## src/rtl/trace_step_loader_if.sv

```systemverilog
// Beat-in / step-out handshake bundle for trace_step_loader.
// slave is the loader side, master is the feeder/consumer side.
interface trace_step_loader_if #(
  parameter int unsigned STEP_W = 560,
  parameter int unsigned WORD_W = 16,
  parameter int unsigned IDX_W  = 32
) ();

  logic              in_valid;
  logic              in_ready;
  logic [WORD_W-1:0] in_data;
  logic              in_sop;
  logic              out_valid;
  logic              out_ready;
  logic [STEP_W-1:0] out_step;
  logic [IDX_W-1:0]  out_index;
  logic              frame_err;

  modport master (
    output in_valid, in_data, in_sop, out_ready,
    input  in_ready, out_valid, out_step, out_index, frame_err
  );

  modport slave (
    input  in_valid, in_data, in_sop, out_ready,
    output in_ready, out_valid, out_step, out_index, frame_err
  );

endinterface

```

## src/rtl/trace_step_loader.sv

```systemverilog
// Deserializes LSB-first framed 16-bit beats into full trace steps, with one assembly
// buffer plus one output register so steps stream without bubbles.
module trace_step_loader #(
  parameter int unsigned STEP_W = 560,
  parameter int unsigned WORD_W = 16,
  parameter int unsigned IDX_W  = 32
) (
  input logic                 clk,
  input logic                 rst,
  trace_step_loader_if.slave  bus
);

  localparam int unsigned BEATS = STEP_W / WORD_W;
  localparam int unsigned CNT_W = (BEATS > 1) ? $clog2(BEATS) : 1;
  localparam logic [CNT_W-1:0] LastCnt = CNT_W'(BEATS - 1);

  if ((STEP_W % WORD_W) != 0) begin : g_bad_width
    $fatal(1, "trace_step_loader: STEP_W must be a multiple of WORD_W");
  end

  typedef enum logic [1:0] {StIdle, StFill, StFull} state_e;

  state_e            state_q;
  logic [CNT_W-1:0]  cnt_q;
  logic [STEP_W-1:0] asm_q;
  logic              out_valid_q;
  logic [STEP_W-1:0] out_step_q;
  logic [IDX_W-1:0]  out_index_q;
  logic              frame_err_q;

  logic              in_ready;
  logic              accept;
  logic              take;
  logic              out_free;
  logic [CNT_W-1:0]  pos;
  logic [STEP_W-1:0] merged;

  assign in_ready = (state_q != StFull);
  assign accept   = bus.in_valid & in_ready;
  assign take     = out_valid_q & bus.out_ready;
  // Output register can accept a load if empty or being drained this cycle.
  assign out_free = ~out_valid_q | bus.out_ready;

  // Beat slot: a start-of-packet or a beat in IDLE always lands at position 0.
  always_comb begin
    pos    = (state_q == StIdle || bus.in_sop) ? '0 : cnt_q;
    merged = asm_q;
    merged[pos*WORD_W +: WORD_W] = bus.in_data;
  end

  always_ff @(posedge clk or posedge rst) begin
    if (rst) begin
      state_q     <= StIdle;
      cnt_q       <= '0;
      asm_q       <= '0;
      out_valid_q <= 1'b0;
      out_step_q  <= '0;
      out_index_q <= '0;
      frame_err_q <= 1'b0;
    end else begin
      if (take) begin
        out_valid_q <= 1'b0;
        out_index_q <= out_index_q + IDX_W'(1);
      end
      unique case (state_q)
        StIdle: begin
          if (accept) begin
            if (bus.in_sop) begin
              asm_q   <= merged;
              cnt_q   <= CNT_W'(1);
              state_q <= StFill;
            end else begin
              frame_err_q <= 1'b1;
            end
          end
        end
        StFill: begin
          if (accept) begin
            asm_q <= merged;
            if (bus.in_sop) begin
              // Restart: the partial step is dropped and this beat becomes beat 0.
              frame_err_q <= 1'b1;
              cnt_q       <= CNT_W'(1);
            end else if (cnt_q == LastCnt) begin
              cnt_q <= '0;
              if (out_free) begin
                out_step_q  <= merged;
                out_valid_q <= 1'b1;
                state_q     <= StIdle;
              end else begin
                state_q <= StFull;
              end
            end else begin
              cnt_q <= cnt_q + CNT_W'(1);
            end
          end
        end
        StFull: begin
          if (out_free) begin
            out_step_q  <= asm_q;
            out_valid_q <= 1'b1;
            state_q     <= StIdle;
          end
        end
        default: state_q <= StIdle;
      endcase
    end
  end

  assign bus.in_ready  = in_ready;
  assign bus.out_valid = out_valid_q;
  assign bus.out_step  = out_step_q;
  assign bus.out_index = out_index_q;
  assign bus.frame_err = frame_err_q;

endmodule

```

## src/flat_wrapper.sv

```systemverilog
// flat-port wrapper written by rule: the top's interface ports become plain ports
module trace_step_loader_flat 
#(
  parameter int unsigned STEP_W = 560,
  parameter int unsigned WORD_W = 16,
  parameter int unsigned IDX_W  = 32
)
  (clk, rst, bus_in_valid, bus_in_data, bus_in_sop, bus_out_ready, bus_in_ready, bus_out_valid, bus_out_step, bus_out_index, bus_frame_err);
  trace_step_loader_if #(.STEP_W(STEP_W), .WORD_W(WORD_W), .IDX_W(IDX_W)) bus_i ();
  input logic clk;
  input logic rst;
  input wire logic [$bits(bus_i.in_valid)-1:0] bus_in_valid;
  input wire logic [$bits(bus_i.in_data)-1:0] bus_in_data;
  input wire logic [$bits(bus_i.in_sop)-1:0] bus_in_sop;
  input wire logic [$bits(bus_i.out_ready)-1:0] bus_out_ready;
  output wire logic [$bits(bus_i.in_ready)-1:0] bus_in_ready;
  output wire logic [$bits(bus_i.out_valid)-1:0] bus_out_valid;
  output wire logic [$bits(bus_i.out_step)-1:0] bus_out_step;
  output wire logic [$bits(bus_i.out_index)-1:0] bus_out_index;
  output wire logic [$bits(bus_i.frame_err)-1:0] bus_frame_err;
  assign bus_i.in_valid = bus_in_valid;
  assign bus_i.in_data = bus_in_data;
  assign bus_i.in_sop = bus_in_sop;
  assign bus_i.out_ready = bus_out_ready;
  assign bus_in_ready = bus_i.in_ready;
  assign bus_out_valid = bus_i.out_valid;
  assign bus_out_step = bus_i.out_step;
  assign bus_out_index = bus_i.out_index;
  assign bus_frame_err = bus_i.frame_err;
  trace_step_loader #(.STEP_W(STEP_W), .WORD_W(WORD_W), .IDX_W(IDX_W)) u_core (.clk(clk), .rst(rst), .bus(bus_i));
endmodule
```

## config.mk

```make
export PLATFORM = ihp-sg13g2
export DESIGN_NAME = trace_step_loader_flat
export DESIGN_NICKNAME = d
export VERILOG_FILES = /design/src/rtl/trace_step_loader_if.sv /design/src/rtl/trace_step_loader.sv /design/src/flat_wrapper.sv
export SDC_FILE = /design/constraint.sdc
export NUM_CORES = 2
export LEC_CHECK = 0
export BUFFER_PORTS_ARGS = -buffer_cell sg13g2_buf_1
export CAP_MARGIN = 15
export CORE_UTILIZATION = 40
export CTS_BUF_LIST = sg13g2_buf_4
export CTS_CLUSTER_SIZE = 6
export DETAILED_ROUTE_END_ITERATION = 10
export GPL_TIMING_DRIVEN = 0
export PLACE_DENSITY = 0.57
export SETUP_SLACK_MARGIN = 0.5
export SYNTH_ARGS = -nofsm -noshare
export SYNTH_HDL_FRONTEND = slang
export SYNTH_SLANG_ARGS = --single-unit
```

## constraint.sdc

```tcl
create_clock -name clk -period 30.8 [get_ports clk]
set_input_delay 6.16 -clock clk [delete_from_list [all_inputs] [get_ports clk]]
set_output_delay 6.16 -clock clk [all_outputs]
set_load 0.02 [all_outputs]
```

## ihp-sg13g2_excerpts/config.mk

```make
# Excerpt of ihp-sg13g2/config.mk
# A value set with ?= is a default, which the design's own settings replace.
export DONT_USE_CELLS += \
sg13g2_lgcp_1 \
sg13g2_sighold \
sg13g2_slgcp_1 \
sg13g2_dfrbp_2
export IO_PLACER_V ?= Metal2
export IO_PLACER_H ?= Metal3
export CORE_MARGIN ?= 17.5
export PLACE_DENSITY ?= 0.65
export MIN_ROUTING_LAYER    ?= Metal2
export MAX_ROUTING_LAYER    ?= Metal5
```

## ihp-sg13g2_excerpts/tech.lef

```lef
# Excerpt of ihp-sg13g2/lef/sg13g2_tech.lef
LAYER Metal1
  TYPE ROUTING ;
  DIRECTION HORIZONTAL ;
  PITCH 0.42 ;
  WIDTH 0.16 ;
END Metal1
LAYER Metal2
  TYPE ROUTING ;
  DIRECTION VERTICAL ;
  PITCH 0.48 ;
  WIDTH 0.20 ;
END Metal2
LAYER Metal3
  TYPE ROUTING ;
  DIRECTION HORIZONTAL ;
  PITCH 0.42 ;
  WIDTH 0.20 ;
END Metal3
LAYER Metal4
  TYPE ROUTING ;
  DIRECTION VERTICAL ;
  PITCH 0.48 ;
  WIDTH 0.20 ;
END Metal4
LAYER Metal5
  TYPE ROUTING ;
  DIRECTION HORIZONTAL ;
  PITCH 0.42 ;
  WIDTH 0.20 ;
END Metal5
# Excerpt of ihp-sg13g2/lef/sg13g2_stdcell.lef
SITE CoreSite
  CLASS CORE ;
  SIZE 0.48 BY 3.78 ;
END CoreSite
```

## ihp-sg13g2_excerpts/setRC.tcl

```tcl
# Excerpt of ihp-sg13g2/setRC.tcl
# Resistance in kohm and capacitance in pF, per um of wire. Final timing uses extracted values instead.
set_layer_rc -layer Metal2 -resistance 2.53519E-03 -capacitance 1.69121E-04
set_layer_rc -layer Metal3 -resistance 1.54329E-03 -capacitance 1.82832E-04
set_layer_rc -layer Metal4 -resistance 6.31424E-04 -capacitance 1.66454E-04
set_layer_rc -layer Metal5 -resistance 6.84051E-04 -capacitance 8.57431E-05
set_wire_rc -signal -resistance 2.07259E-03 -capacitance 1.73072E-04
set_wire_rc -clock -resistance 2.48603E-03 -capacitance 1.44812E-04
```

## ihp-sg13g2_excerpts/cells.lib

```liberty
/* Parts of the Liberty data used for synthesis and timing (excerpt, values as in the source). It
   holds, for a selection of cell families, the type with the most instances after synthesis. Some
   cells of the worst setup path after layout are included. Delay tables are given for some arcs of
   that path. Where several tables fit an arc's edges, the slowest sets its delay; tables that set
   no delay on this path are left out. Further tables are examples, with their first few index
   points only. Everything else is left out. */
/* ihp-sg13g2/lib/sg13g2_stdcell_typ_1p20V_25C.lib */
library (sg13g2_stdcell_typ_1p20V_25C) {
  delay_model : table_lookup;
  capacitive_load_unit (1,pf);
  leakage_power_unit : "1pW";
  time_unit : "1ns";
  voltage_unit : "1V";
  input_threshold_pct_fall : 50;
  input_threshold_pct_rise : 50;
  nom_temperature : 25;
  nom_voltage : 1.2;
  output_threshold_pct_fall : 50;
  output_threshold_pct_rise : 50;
  slew_lower_threshold_pct_fall : 20;
  slew_lower_threshold_pct_rise : 20;
  slew_upper_threshold_pct_fall : 80;
  slew_upper_threshold_pct_rise : 80;
  operating_conditions (sg13g2_stdcell_typ_1p20V_25C) {
    process : 1;
    temperature : 25;
    voltage : 1.2;
  }
  lu_table_template (TIMING_DELAY_7x7ds1) {
    variable_1 : input_net_transition;
    variable_2 : total_output_net_capacitance;
  }
  power_lut_template (passive_POWER_7x1ds1) {
    variable_1 : input_transition_time;
  }
  cell (sg13g2_a221oi_1) {
    area : 14.5152;
    pin (Y) {
      direction : "output";
      function : "!((A1*A2)+(B1*B2)+C1)";
      timing () {
        related_pin : "C1";
        timing_sense : negative_unate;
        timing_type : combinational;
        when : "(A1 * !A2 * !B1 * !B2)";
        cell_fall (TIMING_DELAY_7x7ds1) {
          index_1 ("0.0186, 0.0966, 0.174, 0.3294, 0.6408, 1.263, 2.5074");
          index_2 ("0.001, 0.0234, 0.039, 0.0648, 0.108, 0.18, 0.3");
          values ( \
            "0.0250417, 0.0765425, 0.111231, 0.168607, 0.264601, 0.424722, 0.691077", \
            "0.0502378, 0.123184, 0.160641, 0.219034, 0.314951, 0.474842, 0.741939", \
            "0.0638506, 0.158274, 0.202122, 0.265591, 0.364105, 0.52417, 0.790593", \
            "0.0816278, 0.211206, 0.267067, 0.344019, 0.454403, 0.620753, 0.888089", \
            "0.104616, 0.288349, 0.364557, 0.465874, 0.603375, 0.796153, 1.08109", \
            "0.132301, 0.394925, 0.504156, 0.643312, 0.830175, 1.07615, 1.41618", \
            "0.161551, 0.52979, 0.689709, 0.893486, 1.15285, 1.49308, 1.93594" \
          );
        }
      }
    }
    pin (A1) {
      direction : "input";
      capacitance : 0.00296655;
      rise_capacitance : 0.00294125;
      fall_capacitance : 0.00299185;
    }
    pin (A2) {
      direction : "input";
      capacitance : 0.00300247;
      rise_capacitance : 0.00305076;
      fall_capacitance : 0.00295419;
    }
    pin (B1) {
      direction : "input";
      capacitance : 0.00292453;
      rise_capacitance : 0.00291621;
      fall_capacitance : 0.00293285;
    }
    pin (B2) {
      direction : "input";
      capacitance : 0.00302059;
      rise_capacitance : 0.00308525;
      fall_capacitance : 0.00295594;
    }
    pin (C1) {
      direction : "input";
      capacitance : 0.0028559;
      rise_capacitance : 0.00293337;
      fall_capacitance : 0.00277843;
    }
  }
  cell (sg13g2_buf_1) {
    area : 7.2576;
    pin (X) {
      direction : "output";
      function : "A";
      timing () {
        related_pin : "A";
        timing_sense : positive_unate;
        timing_type : combinational;
        cell_fall (TIMING_DELAY_7x7ds1) {
          index_1 ("0.0186, 0.0966, 0.174, 0.3294, 0.6408, 1.263, 2.5074");
          index_2 ("0.001, 0.0234, 0.039, 0.0648, 0.108, 0.18, 0.3");
          values ( \
            "0.0526983, 0.107891, 0.142774, 0.200168, 0.296146, 0.455843, 0.722237", \
            "0.0854813, 0.142136, 0.177085, 0.234525, 0.330515, 0.491617, 0.756459", \
            "0.105421, 0.163464, 0.198522, 0.256115, 0.352066, 0.511884, 0.778005", \
            "0.132725, 0.194589, 0.229552, 0.287209, 0.383192, 0.54323, 0.809102", \
            "0.16867, 0.237272, 0.27227, 0.32979, 0.425438, 0.585066, 0.851331", \
            "0.212305, 0.292907, 0.329177, 0.387075, 0.482603, 0.641712, 0.908017", \
            "0.262584, 0.362418, 0.402889, 0.463657, 0.559591, 0.719389, 0.985341" \
          );
        }
      }
    }
    pin (A) {
      direction : "input";
      capacitance : 0.00226339;
      rise_capacitance : 0.00229273;
      fall_capacitance : 0.00223405;
    }
  }
  cell (sg13g2_dfrbpq_1) {
    area : 48.9888;
    cell_leakage_power : 510.516;
    pin (Q) {
      direction : "output";
      function : "IQ";
    }
    pin (CLK) {
      direction : "input";
      capacitance : 0.00276968;
      rise_capacitance : 0.00296935;
      fall_capacitance : 0.00253673;
      internal_power () {
        rise_power (passive_POWER_7x1ds1) {
          index_1 ("0.0186, 0.0966, 0.174");
          values ( \
            "0.0110468, 0.0106605, 0.0106869" \
          );
        }
      }
    }
    pin (D) {
      direction : "input";
      capacitance : 0.00141962;
      rise_capacitance : 0.00140953;
      fall_capacitance : 0.00142972;
    }
    pin (RESET_B) {
      direction : "input";
      capacitance : 0.00508666;
      rise_capacitance : 0.00509659;
      fall_capacitance : 0.00507838;
    }
    ff (IQ,IQN) {
      clear : "RESET_B'";
      clocked_on : "CLK";
      next_state : "D";
    }
  }
  cell (sg13g2_mux2_1) {
    area : 18.144;
    cell_leakage_power : 246.339;
    pin (X) {
      direction : "output";
      function : "(!S*A0)+(S*A1)";
    }
    pin (A0) {
      direction : "input";
      capacitance : 0.00278055;
      rise_capacitance : 0.00282301;
      fall_capacitance : 0.00273808;
    }
    pin (A1) {
      direction : "input";
      capacitance : 0.00288461;
      rise_capacitance : 0.0029269;
      fall_capacitance : 0.00284232;
    }
    pin (S) {
      direction : "input";
      capacitance : 0.00505031;
      rise_capacitance : 0.00509659;
      fall_capacitance : 0.00500403;
    }
  }
  cell (sg13g2_nand2_1) {
    area : 7.2576;
    cell_leakage_power : 81.2456;
    pin (Y) {
      direction : "output";
      function : "!(A*B)";
    }
    pin (A) {
      direction : "input";
      capacitance : 0.00288593;
      rise_capacitance : 0.00292764;
      fall_capacitance : 0.00284422;
    }
    pin (B) {
      direction : "input";
      capacitance : 0.00297812;
      rise_capacitance : 0.00309603;
      fall_capacitance : 0.0028602;
    }
  }
  cell (sg13g2_o21ai_1) {
    area : 9.072;
    cell_leakage_power : 126.64;
    pin (Y) {
      direction : "output";
      function : "!((A1+A2)*B1)";
    }
    pin (A1) {
      direction : "input";
      capacitance : 0.00337155;
      rise_capacitance : 0.00346418;
      fall_capacitance : 0.00327892;
    }
    pin (A2) {
      direction : "input";
      capacitance : 0.0033406;
      rise_capacitance : 0.00352754;
      fall_capacitance : 0.00315366;
    }
    pin (B1) {
      direction : "input";
      capacitance : 0.00320963;
      rise_capacitance : 0.00329962;
      fall_capacitance : 0.00311964;
    }
  }
}
```

Word-level counts from Yosys, hierarchy flattened:

Index checks and enable logic that the tools add are counted.

* output and inout bits: 595
* word-level logic and storage cells: 74
* flip-flop bits (word level): 1162

* mux-type cells: 37
* eq/ne operators: 13
* add/sub/neg operators: 3
* shift operators: 2
* reduce and logical (&&, ||, !) cells: 8
* bitwise logic cells: 4

Operators with widths (number)
* 560-bit two-way mux: 8
* 560-bit one-hot mux with 2 select lines: 2
* 560-bit bitwise mux: 1
* 16-bit by 34-bit variable shift with 560-bit output (first input constant): 1
* 16-bit by 34-bit indexed part select with 560-bit output: 1
* 6-bit two-way mux: 6
* 10-bit negation with 34-bit output: 1
* 32-bit by 1-bit adder with 32-bit output (second input constant): 1
* 2-bit two-way mux: 7
* 6-bit one-hot mux with 2 select lines: 1
* 6-bit AND reduction: 2
* 2-bit by 1-bit inequality test with 1-bit output (second input constant): 5
* 2-bit inequality test (second input constant): 5
* 1-bit two-way mux: 9
* 6-bit by 1-bit adder with 6-bit output (second input constant): 1
* 6-bit == test (second input constant): 1
* 2-bit one-hot mux with 3 select lines: 1
* 5-bit AND reduction: 1
* 1-bit one-hot mux with 2 select lines: 2
* 4-bit AND reduction: 1
* 2-bit nonzero test: 2
* 1-bit bitwise AND: 2
* 2-bit by 1-bit == test with 1-bit output (second input constant): 1
* 2-bit == test (second input constant): 1
* 4 further kinds: 4

Depth between registers and ports, before layout:

* depth after elaboration: 11
* depth in mapped cells: 11
* depth with buffers taken out: 6

Worst setup path before layout:

OpenSTA, ideal clock, no wires.

* kind: input -> register
* start point: in bus_in_sop
* end point: reg u_core.out_step_q[472], in the netlist u_core.bus.out_step[472]
* path slack: 23492 ps
* setup time: 122 ps
* buffers on the path: 4
* stages: 9
* required time: 30678 ps
* data arrival time: 7186 ps
* cell sequence: buf_8 or2_1 buf_1 or3_1 a21oi_1 buf_4 buf_2 mux2_1 mux2_1

* word-level cells in the longest chain between the ends: 10

Ends and longest elaborated chain
* from (decl): RTL line flat_wrapper.sv:14 `input wire logic [$bits(bus_i.in_sop)-1:0] bus_in_sop;`
* 1-bit logical OR: RTL line trace_step_loader.sv:46 `pos = (state_q == StIdle || bus.in_sop) ? '0 : cnt_q;`
* 6-bit two-way mux: RTL line trace_step_loader.sv:46
* 10-bit negation with 34-bit output: RTL line trace_step_loader.sv:48 `merged[pos*WORD_W +: WORD_W] = bus.in_data;`
* 16-bit by 34-bit indexed part select with 560-bit output / 16-bit by 34-bit variable shift with 560-bit output (equally long branches): RTL line trace_step_loader.sv:48
* 560-bit bitwise mux: RTL line trace_step_loader.sv:48
* 560-bit two-way mux: RTL line trace_step_loader.sv:86 `if (out_free) begin`
* 560-bit two-way mux: RTL line trace_step_loader.sv:84 `end else if (cnt_q == LastCnt) begin`
* 560-bit two-way mux: RTL line trace_step_loader.sv:80 `if (bus.in_sop) begin`
* 560-bit two-way mux: RTL line trace_step_loader.sv:78 `if (accept) begin`
* 560-bit one-hot mux with 2 select lines: RTL line trace_step_loader.sv:65 `unique case (state_q)`
* to (signal assigned): RTL line trace_step_loader.sv:87 `out_step_q <= merged;`
* to (signal assigned): RTL line trace_step_loader.sv:100 `out_step_q <= asm_q;`
* to (decl): RTL line trace_step_loader.sv:27 `logic [STEP_W-1:0] out_step_q;`

Parallel ways exist; a longest one is shown, timed or not. The select of a mux whose other input is x is not followed.
A chain may end at the register's enable or synchronous reset.

Final worst setup path:

* start point: in bus_in_sop
* end point: reg u_core.asm_q[155]

* word-level cells in the longest chain between the ends: 8

Ends and longest elaborated chain
* 1-bit logical OR: RTL line trace_step_loader.sv:46
* 6-bit two-way mux: RTL line trace_step_loader.sv:46
* 10-bit negation with 34-bit output: RTL line trace_step_loader.sv:48
* 16-bit by 34-bit indexed part select with 560-bit output / 16-bit by 34-bit variable shift with 560-bit output (equally long branches): RTL line trace_step_loader.sv:48
* 560-bit bitwise mux: RTL line trace_step_loader.sv:48
* 560-bit two-way mux: RTL line trace_step_loader.sv:68 `if (bus.in_sop) begin`
* 560-bit two-way mux: RTL line trace_step_loader.sv:67 `if (accept) begin`
* 560-bit one-hot mux with 2 select lines: RTL line trace_step_loader.sv:65
* to (signal assigned): RTL line trace_step_loader.sv:69 `asm_q <= merged;`
* to (signal assigned): RTL line trace_step_loader.sv:79 `asm_q <= merged;`
* to (decl): RTL line trace_step_loader.sv:25 `logic [STEP_W-1:0] asm_q;`

Parallel ways exist; a longest one is shown, timed or not. The select of a mux whose other input is x is not followed.

Use of the excerpt's cells after synthesis:

Cells by type
* dfrbpq_1: number 1162, area 56925.0 um^2
* mux2_1: number 811, area 14714.8 um^2
* o21ai_1: number 723, area 6559.1 um^2
* nand2_1: number 670, area 4862.6 um^2
* buf_1: number 120, area 870.9 um^2
* a221oi_1: number 1, area 14.5 um^2
* types not in the excerpt (31): number 755, area 9089.5 um^2
* total: number 4242, area 93036.3 um^2

Cell delays on the worst setup path of the routed design:

Extracted parasitics: loads include the wires, and delays are computed at the effective capacitance, not at the whole load.

* kind: input -> register
* input arrival: 6.1600 ns

Arcs
* buf_8: pins A -> X, edges rise -> rise, wire delay to the input 0.0012 ns, input slew 0.0024 ns, load capacitance 0.0289 pF, arc delay 0.0587 ns
* buf_1: pins A -> X, edges rise -> rise, wire delay to the input 0.0001 ns, input slew 0.0263 ns, load capacitance 0.0400 pF, arc delay 0.1647 ns
* a221oi_1: pins C1 -> Y, edges rise -> fall, wire delay to the input 0.0004 ns, input slew 0.1681 ns, load capacitance 0.0065 pF, arc delay 0.0854 ns
* buf_4: pins A -> X, edges fall -> fall, wire delay to the input 0.0001 ns, input slew 0.0981 ns, load capacitance 0.0409 pF, arc delay 0.1281 ns
* buf_4: pins A -> X, edges fall -> fall, wire delay to the input 0.0007 ns, input slew 0.0463 ns, load capacitance 0.0098 pF, arc delay 0.0819 ns
* buf_1: pins A -> X, edges fall -> fall, wire delay to the input 0.0000 ns, input slew 0.0235 ns, load capacitance 0.0333 pF, arc delay 0.1319 ns
* nand2_1: pins B -> Y, edges fall -> rise, wire delay to the input 0.0004 ns, input slew 0.1085 ns, load capacitance 0.0052 pF, arc delay 0.0700 ns
* buf_4: pins A -> X, edges rise -> rise, wire delay to the input 0.0000 ns, input slew 0.0502 ns, load capacitance 0.1283 pF, arc delay 0.1859 ns
* buf_4: pins A -> X, edges rise -> rise, wire delay to the input 0.0027 ns, input slew 0.1394 ns, load capacitance 0.0611 pF, arc delay 0.1779 ns
* buf_1: pins A -> X, edges rise -> rise, wire delay to the input 0.0002 ns, input slew 0.0782 ns, load capacitance 0.1352 pF, arc delay 0.4494 ns
* buf_4: pins A -> X, edges rise -> rise, wire delay to the input 0.0030 ns, input slew 0.5505 ns, load capacitance 0.0480 pF, arc delay 0.2769 ns
* buf_1: pins A -> X, edges rise -> rise, wire delay to the input 0.0002 ns, input slew 0.0799 ns, load capacitance 0.1183 pF, arc delay 0.4047 ns
* o21ai_1: pins A1 -> Y, edges rise -> fall, wire delay to the input 0.0023 ns, input slew 0.4824 ns, load capacitance 0.0041 pF, arc delay 0.1476 ns

* data arrival time: 8.5343 ns
* required time: 31.3698 ns
* path slack: 22.8355 ns

==> flow_metrics.env <==
export IMPL_outcome="complete, but fails checks"
export IMPL_violations="max-fanout violations"
export IMPL_ys_types=37
export IMPL_fill_cells=13300
export IMPL_dpl_cell_area_mm2=0.101
export IMPL_worst_pin_slew_ns=0.656
export IMPL_cts_tree="done"
export IMPL_antenna_found_initial=2
export IMPL_p_leak_nw=8450
export IMPL_fin_nets=5635
export IMPL_r2r_start="u_core.cnt_q[2]"
export IMPL_grt_start_max_net_pins=17
export IMPL_layout_common_cells="buf_1, dfrbpq_1, mux2_1, o21ai_1, nand2_1"
export IMPL_ioPinCount=616
export IMPL_viasPerCell=6.63
export IMPL_cpMostUsedCell="buf_4"
export IMPL_htree_levels=5
export IMPL_cts_sinks=1162
export IMPL_num_rows=127
export IMPL_crit_required_ns=31.37
export IMPL_path_buf_inv=10
export IMPL_slew_viol_final=0
export IMPL_startpoint_type="input port"
export IMPL_peakVddDrop_uv=929
export IMPL_fmax_mhz=126
export IMPL_yosysSeqAreaShare=0.612
export IMPL_ys_ff_latch=1162
export IMPL_clock_skew_ns=0.0422
export IMPL_gp_congestion=0.527
export IMPL_fin_area_mm2=0.106
export IMPL_ys_flop_type="dfrbpq_1"
export IMPL_synth_nets=4263
export IMPL_hold_slack_ns=0.285
export IMPL_maxCapViolations=0
export IMPL_drt_first_iter_violations=2359
export IMPL_fp_dieW_um=517
export IMPL_n_antenna_cell=0
export IMPL_io_buffers=596
export IMPL_syn_avg_cell_area_um2=21.9
export IMPL_cts_buffers=260
export IMPL_grt_ovfl_total=0
export IMPL_vias=37800
export IMPL_taps=0
export IMPL_coreArea_mm2=0.231
export IMPL_min_from="u_core.asm_q[342]"
export IMPL_cp_cell_sequence="buf_8 > buf_1 > a221oi_1 > buf_4 > buf_4 > buf_1 > nand2_1 > buf_4 > buf_4 > buf_1 > buf_4 > buf_1 > o21ai_1"
export IMPL_seqCellArea_mm2=0.0569
export IMPL_period_minus_slack_ns=7.96
export IMPL_hold_path_class="reg2reg"
export IMPL_grt_pass1_vias=39400
export IMPL_synth_area_top_cells="dfrbpq_1, mux2_1, o21ai_1"
export IMPL_postCtsSetupBuffers=0
export IMPL_p_per_area_mw_per_mm2=30.3
export IMPL_post_cts_resized=0
export IMPL_hold_viol=0
export IMPL_cp_startpoint="bus_in_sop"
export IMPL_worst_path_max_delay_cell="buf_1"
export IMPL_path_delay_family="buffers and inverters"
export IMPL_final_cells=5705
export IMPL_yosysWarnings=1
export IMPL_path_clk_slew_ns=0.05
export IMPL_die_area_mm2=0.268
export IMPL_wirelength_um=274000
export IMPL_dp_cells=5352
export IMPL_cp_slowest_stage_delay_ns=0.45
export IMPL_grt_use_total=0.129
export IMPL_fin_crit_sh=0.259
export IMPL_crit_fanout=8
export IMPL_critPathKind="in2reg"
export IMPL_ant_nets=0
export IMPL_finalSetupViolations=0
export IMPL_initial_core_util=0.402
export IMPL_syn_inst=4242
export IMPL_synth_top_area_share=0.612
export IMPL_post_drt_wl_per_cell_um=48.0
export IMPL_syn_area_mm2=0.0930
export IMPL_multi_input_area_mm2=0.0300
export IMPL_layout_commonest_cell="buf_1"
export IMPL_clk_latency_ns=0.72
export IMPL_dr_pass1_iters=5
export IMPL_cp_data_arrival_time_ns=8.53
export IMPL_area_delta_synth_final_pct=13.4
export IMPL_synth_top_area_cell="dfrbpq_1"
export IMPL_hpwl_um=215000
export IMPL_end_kind="flop"
export IMPL_ctsLongestPathBuffers=4
export IMPL_cts_root_buf="buf_4"
export IMPL_die_y_um=517
export IMPL_grt_pass1_wl_um=370000
export IMPL_holdBufCountCts=0
export IMPL_drcViolationCount=0
export IMPL_rsz0062_at_grt="false"
export IMPL_slew_limit_headroom=0.738
export IMPL_drv_fanout=1
export IMPL_drive_above_1_share=0.115
## path summary, 6_finish.rpt
path | endpoint | slack (ns) | cells past startpoint
min in group asynchronous | u_core.asm_q[229] | 6.20 | 4
min | u_core.asm_q[342] | 0.29 | 2
max | u_core.asm_q[155] | 22.84 | 13
min reg2reg | u_core.asm_q[342] | 0.29 | 2
max in group asynchronous | u_core.asm_q[275] | 23.36 | 8
max reg2reg | u_core.asm_q[155] | 27.75 | 15
## synthesized netlist by cell type (3+ instances only)
cell type	count
dfrbpq_1	1162
mux2_1	811
o21ai_1	723
nand2_1	670
buf_2	142
buf_4	122
buf_1	120
buf_8	75
and2_1	67
inv_1	50
nor2b_1	43
nand3_1	39
nand4_1	37
xnor2_1	25
nor2_1	24
a22oi_1	18
a21o_1	16
nor3_1	13
nand2_2	10
nand2b_1	10
xor2_1	10
and4_1	8
a21oi_1	7
nor3_2	7
nor4_1	7
nor4_2	6
and3_1	5
buf_16	3
or3_1	3
## cells by family (layout without fill, tap and decap cells)
logic type             Yosys count  in the layout  share of synthesized area
XOR/XNOR                        35             35                    0.00546
multiplexers                   811            811                      0.158
AO/OA/AOI/OAI                  766            766                     0.0758
buffers and inverters          512           1975                     0.0656
AND/OR/NAND/NOR                956            956                     0.0831
flip-flops                    1162           1162                      0.612
## where the power goes
group | internal, mW | total [mW] | switching (mW)
clock | 0.334 | 0.732 | 0.390
combinational | 0.0924 | 0.279 | 0.186
sequential | 2.16 | 2.19 | 0.0307
total | 2.59 | 3.20 | 0.606
## per-stage QoR
stage | TNS, ns | setup WS [ns] | power (mW) | utilization
after detailed placement | 0 | 22.13 | 2.49 | 0.437
after global placement | -3706.72 | -4.22 | 2.65 | 0.421
after global routing | 0 | 22.71 | 3.28 | 0.456
after floorplan | 0 | 4.99 | 2.50 | -
after CTS | 0 | 22.87 | 3.18 | 0.456
final | 0 | 22.84 | 3.20 | 0.456
## worst register-to-register path: stages (launching register included)
cell	delay, ns
dfrbpq_1	0.19
buf_8	0.08
buf_1	0.17
nor4_2	0.18
buf_8	0.13
a221oi_1	0.09
buf_4	0.13
buf_4	0.08
buf_1	0.13
nand2_1	0.07
buf_4	0.19
buf_4	0.18
buf_1	0.45
buf_4	0.28
buf_1	0.40
o21ai_1	0.15
## final cells by class
cell class,count,area share
timing repair buffer,1110,0.0763
sequential,1162,0.539
multi-input combinational,2568,0.284
clock buffer,273,0.0376
inverter,50,0.00258
buffer,462,0.0553
clock inverter,80,0.00449
## sequential cells by signal, summed over array words and instances (netlist names)
signal / cells
u_core.cnt_q: 6
u_core.state_q: 2
u_core.bus.out_index: 32
u_core.asm_q: 560
u_core.bus.frame_err: 1
u_core.bus.out_step: 560
u_core.bus.out_valid: 1
## metal layers
| metal | GRT usage | routed length, um | part of all wire |
|---|---|---|---|
| Metal2 | 0.289 | 132000 | 0.48 |
| Metal3 | 0.225 | 133000 | 0.48 |
| Metal4 | 0.00491 | 9370 | 0.034 |
| Metal5 | 0 | 175 | 0.00064 |
Note: power is estimated with default switching activity, not from simulation.
